$ cat src/rtl/tdm_pkg.sv
// Shared definitions for the TDM lane multiplexer/demultiplexer pair.
package tdm_pkg;

    localparam int LANES_DEF = 4;
    localparam int WIDTH_DEF = 8;

    typedef enum logic {
        ST_HUNT = 1'b0,
        ST_LOCK = 1'b1
    } state_t;

    // Extracts lane k from a flattened frame bus of the default geometry.
    function automatic logic [WIDTH_DEF-1:0] lane_of(
        input logic [LANES_DEF*WIDTH_DEF-1:0] bus,
        input int                             k
    );
        return bus[k*WIDTH_DEF +: WIDTH_DEF];
    endfunction

endpackage

$ cat src/rtl/tdm_slot_ctr.sv
// Slot index counter: tracks which lane the next valid beat belongs to.
module tdm_slot_ctr
    import tdm_pkg::*;
#(
    parameter  int LANES = LANES_DEF,
    localparam int SLW   = $clog2(LANES)
) (
    input  logic           i_clk,
    input  logic           i_rst_n,
    input  logic           i_load1,
    input  logic           i_clear,
    input  logic           i_inc,
    output logic [SLW-1:0] o_sl,
    output logic           o_last
);

    localparam logic [SLW-1:0] LAST_SLOT = SLW'(LANES - 1);

    logic [SLW-1:0] r_sl;

    // Clear beats load-1 beats increment; increment wraps after the last lane.
    always_ff @(posedge i_clk or negedge i_rst_n) begin
        if (!i_rst_n) begin
            r_sl <= '0;
        end else if (i_clear) begin
            r_sl <= '0;
        end else if (i_load1) begin
            r_sl <= SLW'(1);
        end else if (i_inc) begin
            r_sl <= (r_sl == LAST_SLOT) ? '0 : r_sl + 1'b1;
        end
    end

    assign o_sl   = r_sl;
    assign o_last = (r_sl == LAST_SLOT);

endmodule

$ cat src/rtl/tdm_lane_demux.sv
// TDM receive demultiplexer: rebuilds LANES parallel words from a framed beat stream.
module tdm_lane_demux
    import tdm_pkg::*;
#(
    parameter  int LANES = LANES_DEF,
    parameter  int WIDTH = WIDTH_DEF,
    localparam int SLW   = $clog2(LANES)
) (
    input  logic                   CK,
    input  logic                   RN,
    input  logic [WIDTH-1:0]       D,
    input  logic                   DV,
    input  logic                   FS,
    input  logic                   CLR_ERR,
    output logic [LANES*WIDTH-1:0] Q,
    output logic                   QV,
    output logic [SLW-1:0]         SL,
    output logic                   LOCK,
    output logic                   ERR
);

    state_t                 r_state;
    state_t                 w_state_nxt;
    logic [WIDTH-1:0]       r_shadow [LANES-1];
    logic [LANES*WIDTH-1:0] r_q;
    logic [LANES*WIDTH-1:0] w_frame;
    logic                   r_qv;
    logic                   r_err;

    logic [SLW-1:0]         w_sl;
    logic                   w_last;
    logic                   w_load1;
    logic                   w_clear;
    logic                   w_inc;
    logic                   w_wr_en;
    logic [SLW-1:0]         w_wr_idx;
    logic                   w_publish;
    logic                   w_err_set;

    tdm_slot_ctr #(
        .LANES (LANES)
    ) u_slot_ctr (
        .i_clk   (CK),
        .i_rst_n (RN),
        .i_load1 (w_load1),
        .i_clear (w_clear),
        .i_inc   (w_inc),
        .o_sl    (w_sl),
        .o_last  (w_last)
    );

    // State register.
    always_ff @(posedge CK or negedge RN) begin
        if (!RN) begin
            r_state <= ST_HUNT;
        end else begin
            r_state <= w_state_nxt;
        end
    end

    // Framing decisions for the current beat: slot control, shadow write, publish, error.
    always_comb begin
        w_state_nxt = r_state;
        w_load1     = 1'b0;
        w_clear     = 1'b0;
        w_inc       = 1'b0;
        w_wr_en     = 1'b0;
        w_wr_idx    = w_sl;
        w_publish   = 1'b0;
        w_err_set   = 1'b0;
        if (DV) begin
            case (r_state)
                ST_HUNT: begin
                    if (FS) begin
                        w_load1     = 1'b1;
                        w_wr_en     = 1'b1;
                        w_wr_idx    = '0;
                        w_state_nxt = ST_LOCK;
                    end
                end
                ST_LOCK: begin
                    if (FS && (w_sl != '0)) begin
                        w_err_set = 1'b1;
                        w_load1   = 1'b1;
                        w_wr_en   = 1'b1;
                        w_wr_idx  = '0;
                    end else if (!FS && (w_sl == '0)) begin
                        w_err_set   = 1'b1;
                        w_clear     = 1'b1;
                        w_state_nxt = ST_HUNT;
                    end else if (w_last) begin
                        w_publish = 1'b1;
                        w_inc     = 1'b1;
                    end else begin
                        w_wr_en = 1'b1;
                        w_inc   = 1'b1;
                    end
                end
                default: w_state_nxt = ST_HUNT;
            endcase
        end
    end

    // Completed frame: stored lanes plus the final lane taken straight from the bus.
    always_comb begin
        w_frame = '0;
        for (int k = 0; k < LANES - 1; k++) begin
            w_frame[k*WIDTH +: WIDTH] = r_shadow[k];
        end
        w_frame[(LANES-1)*WIDTH +: WIDTH] = D;
    end

    // Shadow buffer collects all but the last lane of the frame in progress.
    always_ff @(posedge CK or negedge RN) begin
        if (!RN) begin
            for (int k = 0; k < LANES - 1; k++) begin
                r_shadow[k] <= '0;
            end
        end else begin
            for (int k = 0; k < LANES - 1; k++) begin
                if (w_wr_en && (w_wr_idx == SLW'(k))) begin
                    r_shadow[k] <= D;
                end
            end
        end
    end

    // Publish the frame atomically and pulse QV for one cycle.
    always_ff @(posedge CK or negedge RN) begin
        if (!RN) begin
            r_q  <= '0;
            r_qv <= 1'b0;
        end else begin
            r_qv <= w_publish;
            if (w_publish) begin
                r_q <= w_frame;
            end
        end
    end

    // Sticky framing error; a new error takes priority over a clear.
    always_ff @(posedge CK or negedge RN) begin
        if (!RN) begin
            r_err <= 1'b0;
        end else if (w_err_set) begin
            r_err <= 1'b1;
        end else if (CLR_ERR) begin
            r_err <= 1'b0;
        end
    end

    assign Q    = r_q;
    assign QV   = r_qv;
    assign SL   = w_sl;
    assign LOCK = (r_state == ST_LOCK);
    assign ERR  = r_err;

endmodule
$ cat config.mk
export PLATFORM = asap7
export DESIGN_NAME = tdm_lane_demux
export DESIGN_NICKNAME = d
export VERILOG_FILES = /design/src/rtl/tdm_pkg.sv /design/src/rtl/tdm_slot_ctr.sv /design/src/rtl/tdm_lane_demux.sv
export SDC_FILE = /design/constraint.sdc
export NUM_CORES = 1
export LEC_CHECK = 0
export BUFFER_PORTS_ARGS = -buffer_cell BUFx2_ASAP7_75t_R
export CAP_MARGIN = 5
export CORE_MARGIN = 2
export CORE_UTILIZATION = 34
export CORNER = BC
export DETAILED_ROUTE_END_ITERATION = 8
export SYNTH_ARGS = -nofsm -noshare
export SYNTH_HDL_FRONTEND = slang
export SYNTH_SLANG_ARGS = --single-unit
$ cat constraint.sdc
# times in ps, capacitances in fF
create_clock -name CK -period 180 [get_ports CK]
set_input_delay 36 -clock CK [delete_from_list [all_inputs] [get_ports CK]]
set_output_delay 36 -clock CK [all_outputs]
set_load 2 [all_outputs]
# Yosys cells after proc, flatten, opt, wreduce, memory -nomap -nowiden
# Index checks and enable logic that the tools add are counted.
[totals]
regBits = 61
inputBits = 13
out_inout_bits = 37
word_cells = 61
[classes]
addsub = 1
n_eq_ne = 3
n_mux = 37
bitwise = 1
n_reduce_logical = 11
[op_table]
columns = ["operator", "count"]
rows = [
  ["two-way mux 1 bit", 26],
  ["two-way mux 2 bit", 7],
  ["one-hot mux 1 bit (2 select lines)", 3],
  ["logical AND 1 bit", 5],
  ["== test 2 bit, second input constant", 2],
  ["zero test 2 bit", 2],
  ["one-hot mux 2 bit (2 select lines)", 1],
  ["nonzero test 2 bit", 2],
  ["nonzero test 3 bit", 1],
  ["adder 2 x 1 -> 2 bit, second input constant", 1],
  ["== test 2 x 1 -> 1 bit, second input constant", 1],
  ["zero test 1 bit", 1],
  ["inverter 1 bit", 1],
]

# Longest topological paths before layout
# Gate-level depths: netlist (run 1).
[logic_depth]
word_depth = 9
depth_mapped = 9
depth_no_buf = 6

# Modules after synthesis
# Synthesis (run 1) repeated with hierarchy kept, for this count alone.
[hier_totals]
hier_cells = 256
area_unflattened_um2 = 39.876
[modules_own_cells]
columns = ["module", "n_inst", "cells_each", "area_per_inst_um2", "seq_area_each_um2"]
rows = [
  ["tdm_lane_demux", 1, 242, 38.170, 22.366],
  ["tdm_slot_ctr", 1, 14, 1.706, 0.758],
]

# Worst setup path after synthesis (run 1)
# Ideal clock, no wire load.
[synth_timing]
kind = "register to register"
startpoint = "register r_state (netlist: LOCK)"
endpoint = "register r_q[10] (netlist: Q[10])"
setup_ps = 14.7
arrival_time_ps = 171.5
required_ps = 165.3
path_slack_ps = -6.2
path_stages_with_launch = 9
n_path_buf = 3
period_less_slack_ps = 186.2
path_cell_list = "DFFASRHQNx1 > INVx4 > NAND2x2 > OR4x1 > BUFx6f > INVx5 > BUFx12f > BUFx6f > OA21x2"
[synth_via]
elab_chain_len = 2
[synth_lines]
columns = ["element", "line", "text"]
rows = [
  ["start: declaration", "tdm_lane_demux.sv:22", "state_t r_state;"],
  ["start signal: assignment", "tdm_lane_demux.sv:57", "r_state <= w_state_nxt;"],
  ["two-way mux 1 bit", "tdm_lane_demux.sv:72", "case (r_state)"],
  ["two-way mux 1 bit", "tdm_lane_demux.sv:71", "if (DV) begin"],
  ["end signal: assignment", "tdm_lane_demux.sv:136", "r_q <= w_frame;"],
  ["end: declaration", "tdm_lane_demux.sv:25", "logic [LANES*WIDTH-1:0] r_q;"],
]
# No other way between the ends.
# A chain may end at the register's enable or synchronous reset.

# Worst setup path in the final report (run 1)
[layout_timing]
startpoint = "register r_state (netlist: LOCK)"
endpoint = "register r_q[26] (netlist: Q[26])"
# Same word-level chain as after synthesis.

==> results list, run 1 <==
* IR Drop Worst-Case VDD: 0.0106 V
- Max-cap violations in this run came to 0.
- Power density of the placed cells: 41,900 nW/um^2
- Critical register-to-register path endpoint: Q[26]$_DFFE_PN0P_
* Type of the tightest min-delay check: input port to register
* Worst slack on hold paths: 4.07 ps
- Endpoint of the worst hold path: ERR$_DFFE_PN0P_
- Pre-antenna DRT Iters: 3
* Final instance count without filler cells: 452
- Most frequent cells in the layout: 61 x DFFASRHQNx1, 61 x TIEHIx1, 50 x NAND2x1, 50 x BUFx2, 49 x OA21x2
- Fraction of layout instances using a drive strength above 1: 39.8%
- The routed layout has 2,477 vias.
* Pin count of the biggest net entering global routing: 27
- CP endpoint kind: register
* Number of levels the H-tree was split into: 3
- The worst register-to-register path has a depth of 7.
- The critical path starts at LOCK$_DFFE_PN0P_.
- Number of hold violations in the final report: 0
- Measured against its own limit, the worst slew margin works out to 79.9%.
- Synthesized area: 38.9 um^2
- Max clock buf depth: 2
- Synthesis handed over a netlist of 241 instances.
* Die H: 14.7 um
* Total clock buffers created by CTS: 9
- After synthesis, flip-flops and latches occupy 59.4% of the total area.
- First-pass GRT wire length: 1.18 mm
* IO Pins: 50
* Timing-limited maximum frequency: 5530 MHz
- Vias in the first global route: 2,280
- For this run, the number of Yosys warnings is 1.
- The worst setup path is launched from a register.
- Across all setup checks in the final design, the least slack found is -0.845 ps.
- After detailed routing, the average wire length per cell comes to 1.68 um.
- TritonCTS built the clock tree.
- Final period util: 100%
- Final RePlAce weighted congestion: 0.519
- Post-DRT Antenna Nets: 0
* Max-slew violation count: 0
- Hold path start: CLR_ERR
* Antenna Cells: 0
* Number of buffers inserted by port buffering: 49
* Sinks on Clock Net: 61
* Register bit count reported by yosys: 61
- Starting density of the core: 34.8%
- The area growth from synthesis to layout is 27.5%.
* Status: complete, but fails checks
* Critical setup path kind: register to register
* Global routing usage summed across all routing layers: 4.43%
- Iteration-0 DRC count of the detailed router: 81
- GR Overflow Total: 0
* Static leakage: 0.0237 uW
- DRC: 0
- Later-pin clock latency in the skew report: 46 ps
- Required time of the critical path: 212 ps
- Clock tree synthesis selected as its root buffer the cell BUFx4.
* Crit path DAT: 213 ps
- Post-layout min period: 181 ps
* Syn avg cell area: 0.162 um^2
- Synthesis instantiated 22 different standard cells from the library.
* Maximum clock skew at final layout: 2.92 ps
- The startpoint identified for the worst register-to-register timing path is LOCK$_DFFE_PN0P_.
* Average via count per standard cell: 5.48
- Violations in the final reports: setup timing
* Fin Setup TNS: -3.02 ps
- Setup repair after global routing could not meet its margin everywhere.
- Clk pin slew, worst setup/hold paths: 16 ps
- Net count reported at finish: 382
- The floorplan step defined a die boundary enclosing 216 um^2.
* Core Region: 112 um^2
- Along the worst path, the maximum fanout reaches 7.
- From left edge to right edge, the die measures 14.7 um.
* Routed Wire Length: 758 um
* Actual slew at the worst max-slew pin: 64.2 ps
* Total instance count after detailed placement: 429
- Along the worst hold path, the cell count comes to 3.
- Row cnt: 39
- Hpwl dp: 559 um
* Slack of the worst reg-to-reg path: -0.8 ps
* Number of setup violations in the final report: 6
==> synth_stat cells <==
cell	instances	area, um^2
INVx1	36	1.57
DFFASRHQNx1	61	23.1
OR5x1	2	0.233
BUFx3	5	0.437
OR4x1	1	0.102
INVx5	1	0.102
NAND2x1	50	4.37
AND3x1	2	0.175
OAI21x1	1	0.117
OA21x2	49	5.00
AND2x2	9	0.787
INVx4	1	0.0875
INVx2	1	0.0583
BUFx2	1	0.0729
TIEHIx1	1	0.0437
AO21x2	1	0.102
BUFx6f	3	0.437
BUFx12f	3	0.787
OAI22x1	1	0.146
NAND2x2	1	0.146
XNOR2x2	1	0.160
AO21x1	10	0.875
==> critical path, stage by stage (launching register included) <==
cell,delay (ps)
DFFASRHQNx1,52
INVx4,12
NAND2x2,7
OR4x1,37
INVx5,14
BUFx6f,17
AND2x2,15
AO21x1,11
==> power breakdown <==
group	internal, uW	leakage [uW]	switching, uW	total (uW)
Clock	196	0.00134	199	395
Combinational	405	0.0150	346	751
Sequential	817	0.00729	117	934
Total	1420	0.0237	662	2080
==> repair_timing <==
action | CTS | global route
hold buffers | 2 | 0
endpoints found under the hold margin | 17 | 0
setup buffers | 0 | 5
setup endpoints to repair | 0 | 24
resized for setup | 0 | 4
==> per-layer routing <==
layer  vias to the layer above  share of wire (%)  track usage (%)  wire length (um)
M7                           -                  0                0                 0
M6                           0                  0                0                 0
M5                           2                5.3             2.08                40
M4                          35                 10             2.62                79
M3                         115                 44             7.84               335
M2                        1383                 40             9.50               303
M1                         942                  -                -                 -
==> per-stage QoR <==
step / total power (uW) / util (%) / worst slack (ps) / instance area (um^2)
6_report: 2080 / 44.3 / -0.845 / 49.7
5_1_grt: 2160 / 44.3 / -3.58 / 49.7
4_1_cts: 2100 / 43.8 / 0.852 / 49.1
3_5_place_dp: 1710 / 42.2 / 4.63 / 47.2
3_3_place_gp: 1700 / 42.2 / 7.27 / 47.2
2_1_floorplan: 1460 / - / -3.22 / 41.7
==> sequential cells by signal, summed over array words and instances, names as in the netlist <==
register and flops:
Q 32, r_shadow 24, u_slot_ctr.o_sl 2, ERR 1, LOCK 1, QV 1
==> how the worst max path moves through the flow <==
stage | endpoint | slack, ps | cells past startpoint
6_report | Q[26]$_DFFE_PN0P_ | -0.8 | 7
5_1_grt | Q[25]$_DFFE_PN0P_ | -4 | 7
4_1_cts | Q[5]$_DFFE_PN0P_ | 0.9 | 6
3_5_place_dp | Q[4]$_DFFE_PN0P_ | 5 | 6
3_3_place_gp | Q[20]$_DFFE_PN0P_ | 7 | 6
2_1_floorplan | Q[10]$_DFFE_PN0P_ | -3 | 8
==> kinds of logic after synthesis <==
| group | synth area share, % |
|---|---|
| AOI/OAI and AO/OA | 16.0 |
| and+or+nand+nor | 14.9 |
| xor gates and xnor gates | 0.412 |
| other | 0.112 |
| buffers and inverters | 9.14 |
| DFF | 59.4 |
==> area by class of cell <==
cell class / instances / area, um^2
clock buffers: 11 / 1.33
clock inverters: 5 / 0.394
fillers: 587 / 62.4
inverters: 39 / 1.82
multi-input cells: 128 / 12.3
flip-flops and latches: 61 / 23.1
well taps: 78 / 2.27
tie cells: 61 / 2.67
repair buffers: 69 / 5.77
Note: power is estimated with default switching activity, not from simulation.
==> run 2, diff against run 1 <==
- clock period: 180 -> 230 ps (I/O delays scaled with it)
==> results list, run 2 (synthesized netlist as in run 1, its figures left out) <==
* Number of buffers inserted by port buffering: 49 (unchanged)
- Maximum clock skew at final layout: 2.11 ps (was 2.92 ps)
- The post-cts gate resize count came to 0 (unchanged).
- The site row count is 39 (unchanged).
- Power density of the placed cells: 34,300 nW/um^2 (was 41,900 nW/um^2)
* CTS root buf: BUFx4 (unchanged)
* Max clock buf depth: 2 (unchanged)
- The class of the most critical hold timing path is input port to register (unchanged).
- The part of the total power dissipated in sequential elements came to 44.5% (was 44.9%).
- The number of diodes added for antenna fixing is 0 (unchanged).
* Core Region: 112 um^2 (unchanged)
- Startpoint of the lowest-slack register-to-register path: LOCK$_DFFE_PN0P_ (unchanged)
* Design Power: 1650 uW (was 2080 uW)
- The launching element type of the critical path was a register (unchanged).
* IR Drop Worst-Case VDD: 0.00887 V (was 0.0106 V)
* Unrepaired setup endpoints after global routing: no (was yes)
* Maximum net fanout on the critical path: 57 (was 7)
- The overall die area is 216 um^2 (unchanged).
- Fraction of layout instances using a drive strength above 1: 37.2% (was 39.8%)
- Post-layout min period: 209 ps (was 181 ps)
- The critical path data required time came to 260 ps (was 212 ps).
* CP endpoint kind: register (unchanged)
- Final period util: 91.0% (was 100%)
- Pin count of the biggest net entering global routing: 58 (was 27)
* Number of flip-flops under the largest register name: 32 (unchanged)
* Die outline width: 14.7 um (unchanged)
- The average vias per placed instance came to 5.44 (was 5.48).
* Starting density of the core: 34.8% (unchanged)
- The placer congestion estimate is 0.534 (was 0.519).
* M3 WL post-DR: 313 um (was 335 um)
- The number of max-cap violations is 0 (unchanged).
- The TritonCTS sink count is 61 (unchanged).
* Static leakage: 0.0216 uW (was 0.0237 uW)
- Worst Reg-to-Reg Cells: 6 (was 7)
* Status: finished clean (was complete, but fails checks)
- IO Pins: 50 (unchanged)
- Number of levels the H-tree was split into: 3 (unchanged)
- Most frequent cells in the layout: 61 x DFFASRHQNx1, 61 x TIEHIx1, 50 x NAND2x1, 50 x BUFx2, 49 x OA21x2 (unchanged).
* Iteration-0 DRC count of the detailed router: 50 (was 81)
* Later-pin clock latency in the skew report: 44 ps (was 46 ps)
- The switching power came to 502 uW (was 662 uW).
- Critical register-to-register path endpoint: Q[28]$_DFFE_PN0P_ (was Q[26]$_DFFE_PN0P_)
- The switching share of power is 30.5% (was 31.8%).
- Int Pwr: 1140 uW (was 1420 uW)
- Number of hold violations in the final report: 0 (unchanged)
* Die H: 14.7 um (unchanged)
* Synth-to-layout area growth: 23.4% (was 27.5%)
- Average detailed-routed wire length per instance: 1.63 um (was 1.68 um)
* DRC: 0 (unchanged)
- The wire length on M2 is 290 um (was 303 um).
- Routed wl M4: 65 um (was 79 um)
- Critical setup path kind: register to register (unchanged)
- Net count reported at finish: 366 (was 382)
* CTS tree: done (unchanged)
- Via count: 2,371 (was 2,477)
- Post-CTS setup buffer count: 0 (unchanged)
- Crit path DAT: 240 ps (was 213 ps)
- Comb power frac: 34.6% (was 36.1%)
- The count of hold-fix buffers inserted at cts came to 0 (was 2).
- Actual slew at the worst max-slew pin: 114 ps (was 64.2 ps)
- The number of instances on the worst hold path is 2 (was 3).
* Fin Setup TNS: 0 ps (was -3.02 ps)
- GR Overflow Total: 0 (unchanged)
- Slack of the worst reg-to-reg path: 21 ps (was -0.8 ps)
- The max-slew violation count was 0 (unchanged).
* Total clock buffers created by CTS: 9 (unchanged)
- Global routing usage summed across all routing layers: 4.12% (was 4.43%)
* Hpwl dp: 516 um (was 559 um)
- Number of setup violations in the final report: 0 (was 6)
- Vias in the first global route: 2,176 (was 2,280)
- First-pass GRT wire length: 1.14 mm (was 1.18 mm)
* Endpoint of the worst hold path: ERR$_DFFE_PN0P_ (unchanged)
* Post-DRT Antenna Nets: 0 (unchanged)
- Headroom to the max-slew limit: 64.3% (was 79.9%)
- Hold path start: CLR_ERR (unchanged)
* Clock network fraction of design power: 20.9% (was 19.0%)
- Clk pin slew, worst setup/hold paths: 16 ps (about the same)
- Pre-antenna DRT Iters: 2 (was 3)
* Timing-limited maximum frequency: 4780 MHz (was 5530 MHz)
* Routed Wire Length: 711 um (was 758 um)
[run 2: how the worst max path moves through the flow]
stage                startpoint                 to  cells past startpoint
3_5_place_dp   LOCK$_DFFE_PN0P_  Q[29]$_DFFE_PN0P_                      6
4_1_cts        LOCK$_DFFE_PN0P_  Q[26]$_DFFE_PN0P_                      6
2_1_floorplan  LOCK$_DFFE_PN0P_  Q[10]$_DFFE_PN0P_                      8
3_3_place_gp                 DV  Q[31]$_DFFE_PN0P_                      6
5_1_grt        LOCK$_DFFE_PN0P_  Q[27]$_DFFE_PN0P_                      6
6_report       LOCK$_DFFE_PN0P_  Q[28]$_DFFE_PN0P_                      6
[run 2: routing by layer]
metal	vias up	track usage [%]	part of all wire (%)
M7	-	0	0
M6	0	0	0
M4	37	1.83	9.1
M2	1307	9.29	41
M1	910	-	-
M3	117	7.44	44
M5	0	1.85	5.9
[run 2: worst max-delay path: stages (launching register included)]
cell and delay (ps):
DFFASRHQNx1 57, INVx4 13, NAND2x2 9, OR4x1 37, INVx5 29, AND2x2 26
AO21x1 11
[run 2: area by class of cell]
cell class,count,area (um^2)
Sequential cell,61,23.1
Fill cell,609,64.0
Clock inverter,2,0.146
Timing Repair Buffer,53,3.98
Clock buffer,14,1.81
Tap cell,78,2.27
Multi-Input combinational cell,128,12.2
Inverter,39,1.82
Tie cell,61,2.67
[run 2: per-stage QoR]
stage               area [um^2]  utilization [%]  worst slack (ps)  hold WS (ps)  cells
floorplan                  41.6                -              43.8          29.1    301
global placement           46.1             41.1              27.4          39.1    420
detailed placement         46.1             41.1              25.4          38.9    420
CTS                        48.0             42.9              22.5          3.51    436
global route               48.0             42.9              15.8          3.02    436
finish                     48.0             42.9              20.8          4.23    436
[run 2: power by group through the flow]
stage               Sequential, uW  Clock (uW)  Combinational, uW
CTS                            733         349                585
global route                   741         361                609
finish                         732         344                570
global placement               743           0                579
floorplan                      733           0                408
detailed placement             742           0                582
==> run 3, diff against run 2 <==
- BUFFER_PORTS_ARGS: -buffer_cell BUFx2_ASAP7_75t_R -> unset
- DONT_BUFFER_PORTS: unset -> 1
==> results list, run 3 (synthesized netlist as in run 1, its figures left out) <==
- The number of max-cap violations is 0 (unchanged).
- Kind of launch point of the worst setup path: register (unchanged)
- Iteration-0 DRC count of the detailed router: 51 (was 50)
* IO Pins: 50 (unchanged)
- The cell at the root of the clock tree is BUFx4 (unchanged).
* Final instance count without filler cells: 391 (was 436)
- Starting density of the core: 34.8% (unchanged)
- Startpoint of the lowest-slack register-to-register path: LOCK$_DFFE_PN0P_ (unchanged)
- Startpoint of the worst setup timing path: LOCK$_DFFE_PN0P_ (unchanged)
* Critical setup path kind: register to register (unchanged)
- Fraction of M2 tracks used by global routing: 8.63% (was 9.29%)
* IR Drop Worst-Case VDD: 0.0111 V (was 0.00887 V)
- The max-slew violation count came to 0 (unchanged).
* Post-DRT Antenna Nets: 0 (unchanged)
- The CTS tree was done (unchanged).
- The slew at the pin closest to its max-slew limit came to 220 ps (was 114 ps).
- The detailed-route via count was 2,186 (was 2,371).
* Critical register-to-register path endpoint: Q[29]$_DFFE_PN0P_ (was Q[28]$_DFFE_PN0P_)
- Sinks on Clock Net: 61 (unchanged)
- The depth of the worst register-to-register path is 7 (was 6).
* Layer carrying the most global-route usage: M2 (unchanged)
* Number of buffers inserted by port buffering: 0 (was 49)
- The power per cell area came to 33,200 nW/um^2 (was 34,300 nW/um^2).
- The remaining max-slew budget at the tightest pin was 31.3% (was 64.3%).
- The placeable core region came to 112 um^2 (unchanged).
* Vias in the first global route: 2,053 (was 2,176)
- Number of flip-flops under the largest register name: 32 (unchanged)
- Antenna Cells: 0 (unchanged)
- The sum of routed wire length over all layers is 721 um (was 711 um).
* GR Overflow Total: 0 (unchanged)
- Fraction of layout instances using a drive strength above 1: 28.1% (was 37.2%)
- Max clock buf depth: 2 (unchanged)
- The slowest cell on the critical path is DFFASRHQNx1 (unchanged).
* Footprint of the multi-input gates: 12.2 um^2 (unchanged)
- Average detailed-routed wire length per instance: 1.84 um (was 1.63 um)
* Clk pin slew, worst setup/hold paths: 15 ps (was 16 ps)
- Die H: 14.7 um (unchanged)
- Static leakage: 0.0196 uW (was 0.0216 uW)
* Net count reported at finish: 321 (was 366)
- The pin count of the biggest net entering global routing is 62 (was 58).
* Synth-to-layout area growth: 14.5% (was 23.4%)
- Number of setup violations in the final report: 0 (unchanged)
* Final period util: 89.5% (was 91.0%)
- CP endpoint kind: register (unchanged)
- The detailed-routing iteration count for the pre-antenna-repair pass was 4 (was 2).
- The critical path data required time was 262 ps (was 260 ps).
- Cell-by-cell listing of the critical path: INVx4 > NAND2x2 > OR4x1 > INVx5 > BUFx3 > AND2x2 > AO21x1 (was INVx4 > NAND2x2 > OR4x1 > INVx5 > AND2x2 > AO21x1)
* Number of hold violations in the final report: 0 (unchanged)
- The cell count after placement came to 373 (was 420).
- First-pass GRT wire length: 1.12 mm (was 1.14 mm)
* Row cnt: 39 (unchanged)
* Most frequent cells in the layout: 61 x DFFASRHQNx1, 61 x TIEHIx1, 50 x NAND2x1 (was 61 x DFFASRHQNx1, 61 x TIEHIx1, 50 x NAND2x1, 50 x BUFx2, 49 x OA21x2)
- Maximum clock skew at final layout: 2.47 ps (was 2.11 ps)
- Maximum net fanout on the critical path: 11 (was 57)
* Timing-limited maximum frequency: 4860 MHz (was 4780 MHz)
- Fin Setup TNS: 0 ps (unchanged)
* DRC: 0 (unchanged)
- The average vias per placed instance is 5.59 (was 5.44).
- The post-cts gate resize count was 0 (unchanged).
- Crit path DAT: 237 ps (was 240 ps)
- Hpwl dp: 526 um (was 516 um)
* CP endpoint: Q[29]$_DFFE_PN0P_ (was Q[28]$_DFFE_PN0P_)
- Unrepaired setup endpoints after global routing: no (unchanged)
- The total CTS buffers came to 9 (unchanged).
- The overall die area was 216 um^2 (unchanged).
* Slack of the worst reg-to-reg path: 24 ps (was 21 ps)
- Number of levels the H-tree was split into: 3 (unchanged)
* Post-layout min period: 206 ps (was 209 ps)
- Status: finished clean (unchanged)
- Final RePlAce weighted congestion: 0.528 (was 0.534)
- GR Layer Usage M4: 2.19% (was 1.83%)
* Global routing usage summed across all routing layers: 4.19% (was 4.12%)
- Register area: 23.1 um^2 (unchanged)
- The fill cell instance count of the final layout is 560 (was 609).
- Later-pin clock latency in the skew report: 45 ps (was 44 ps)
- The class of the most critical hold timing path was input port to register (unchanged).
- The global-route M3 utilization was 7.82% (was 7.44%).
- Die outline width: 14.7 um (unchanged)
- The delay of the slowest cell on the worst path came to 58 ps (was 57 ps).
run 3: cell count changes in the layout (fill, tap and decap cells not counted):
cell / change
BUFx6f: +1
BUFx12: -1
BUFx3: +1
BUFx8: -1
BUFx2: -46
INVx3: +1
run 3: worst min-delay path by stage:
stage | startpoint | to | cells past startpoint
global route | D[0] | r_shadow[0]$_DFFE_PN0P_ | 1
finish | DV | ERR$_DFFE_PN0P_ | 2
CTS | DV | ERR$_DFFE_PN0P_ | 2
detailed placement | RN | Q[17]$_DFFE_PN0P_ | 0
floorplan | RN | ERR$_DFFE_PN0P_ | 0
global placement | RN | Q[17]$_DFFE_PN0P_ | 0
run 3: cell type report:
class                   count  share of cell area (%)
flip-flops and latches     61                    51.9
clock buffers              13                    3.30
multi-input cells         128                    27.4
tie cells                  61                    5.98
clock inverters             3                   0.491
repair buffers              8                    1.77
well taps                  78                    5.10
inverters                  39                    4.09
run 3: per-stage QoR:
step | area [um^2] | total power, uW | utilization (%) | setup slack (ps) | hold slack (ps)
finish | 44.6 | 1480 | 39.8 | 24.2 | 1.47
floorplan | 41.6 | 1140 | - | 43.8 | 29.1
detailed placement | 42.7 | 1190 | 38.2 | 29.1 | 31.9
global route | 44.6 | 1540 | 39.8 | 19.2 | 0.396
global placement | 42.7 | 1190 | 38.2 | 31.4 | 33.2
CTS | 44.6 | 1500 | 39.8 | 26.2 | 0.434
run 3: repair_timing:
| item | CTS | global route |
|---|---|---|
| hold buffers | 2 | 0 |
| setup buffers | 0 | 0 |
| hold endpoints to repair | 62 | 0 |
run 3: routing by layer:
metal / up-vias / share of wire [%] / wire (um)
M7: - / 0 / 0
M6: 0 / 0 / 0
M5: 0 / 6.4 / 46
M4: 44 / 11 / 80
M3: 102 / 46 / 330
M2: 1220 / 36 / 263
M1: 820 / - / -
run 3: critical path, delay by kind of cell (launching register included):
family	cells	cell delay, ps
simple gates	3	64
flops	1	58
buf+inv	3	54
compound gates	1	11
run 3: report_power, final:
| part | total, uW | switching (uW) | internal (uW) | leakage (uW) |
|---|---|---|---|---|
| clock | 303 | 144 | 159 | 0.00130 |
| sequential | 731 | 90.4 | 641 | 0.00729 |
| combinational | 447 | 238 | 209 | 0.0110 |
| total | 1480 | 472 | 1010 | 0.0196 |
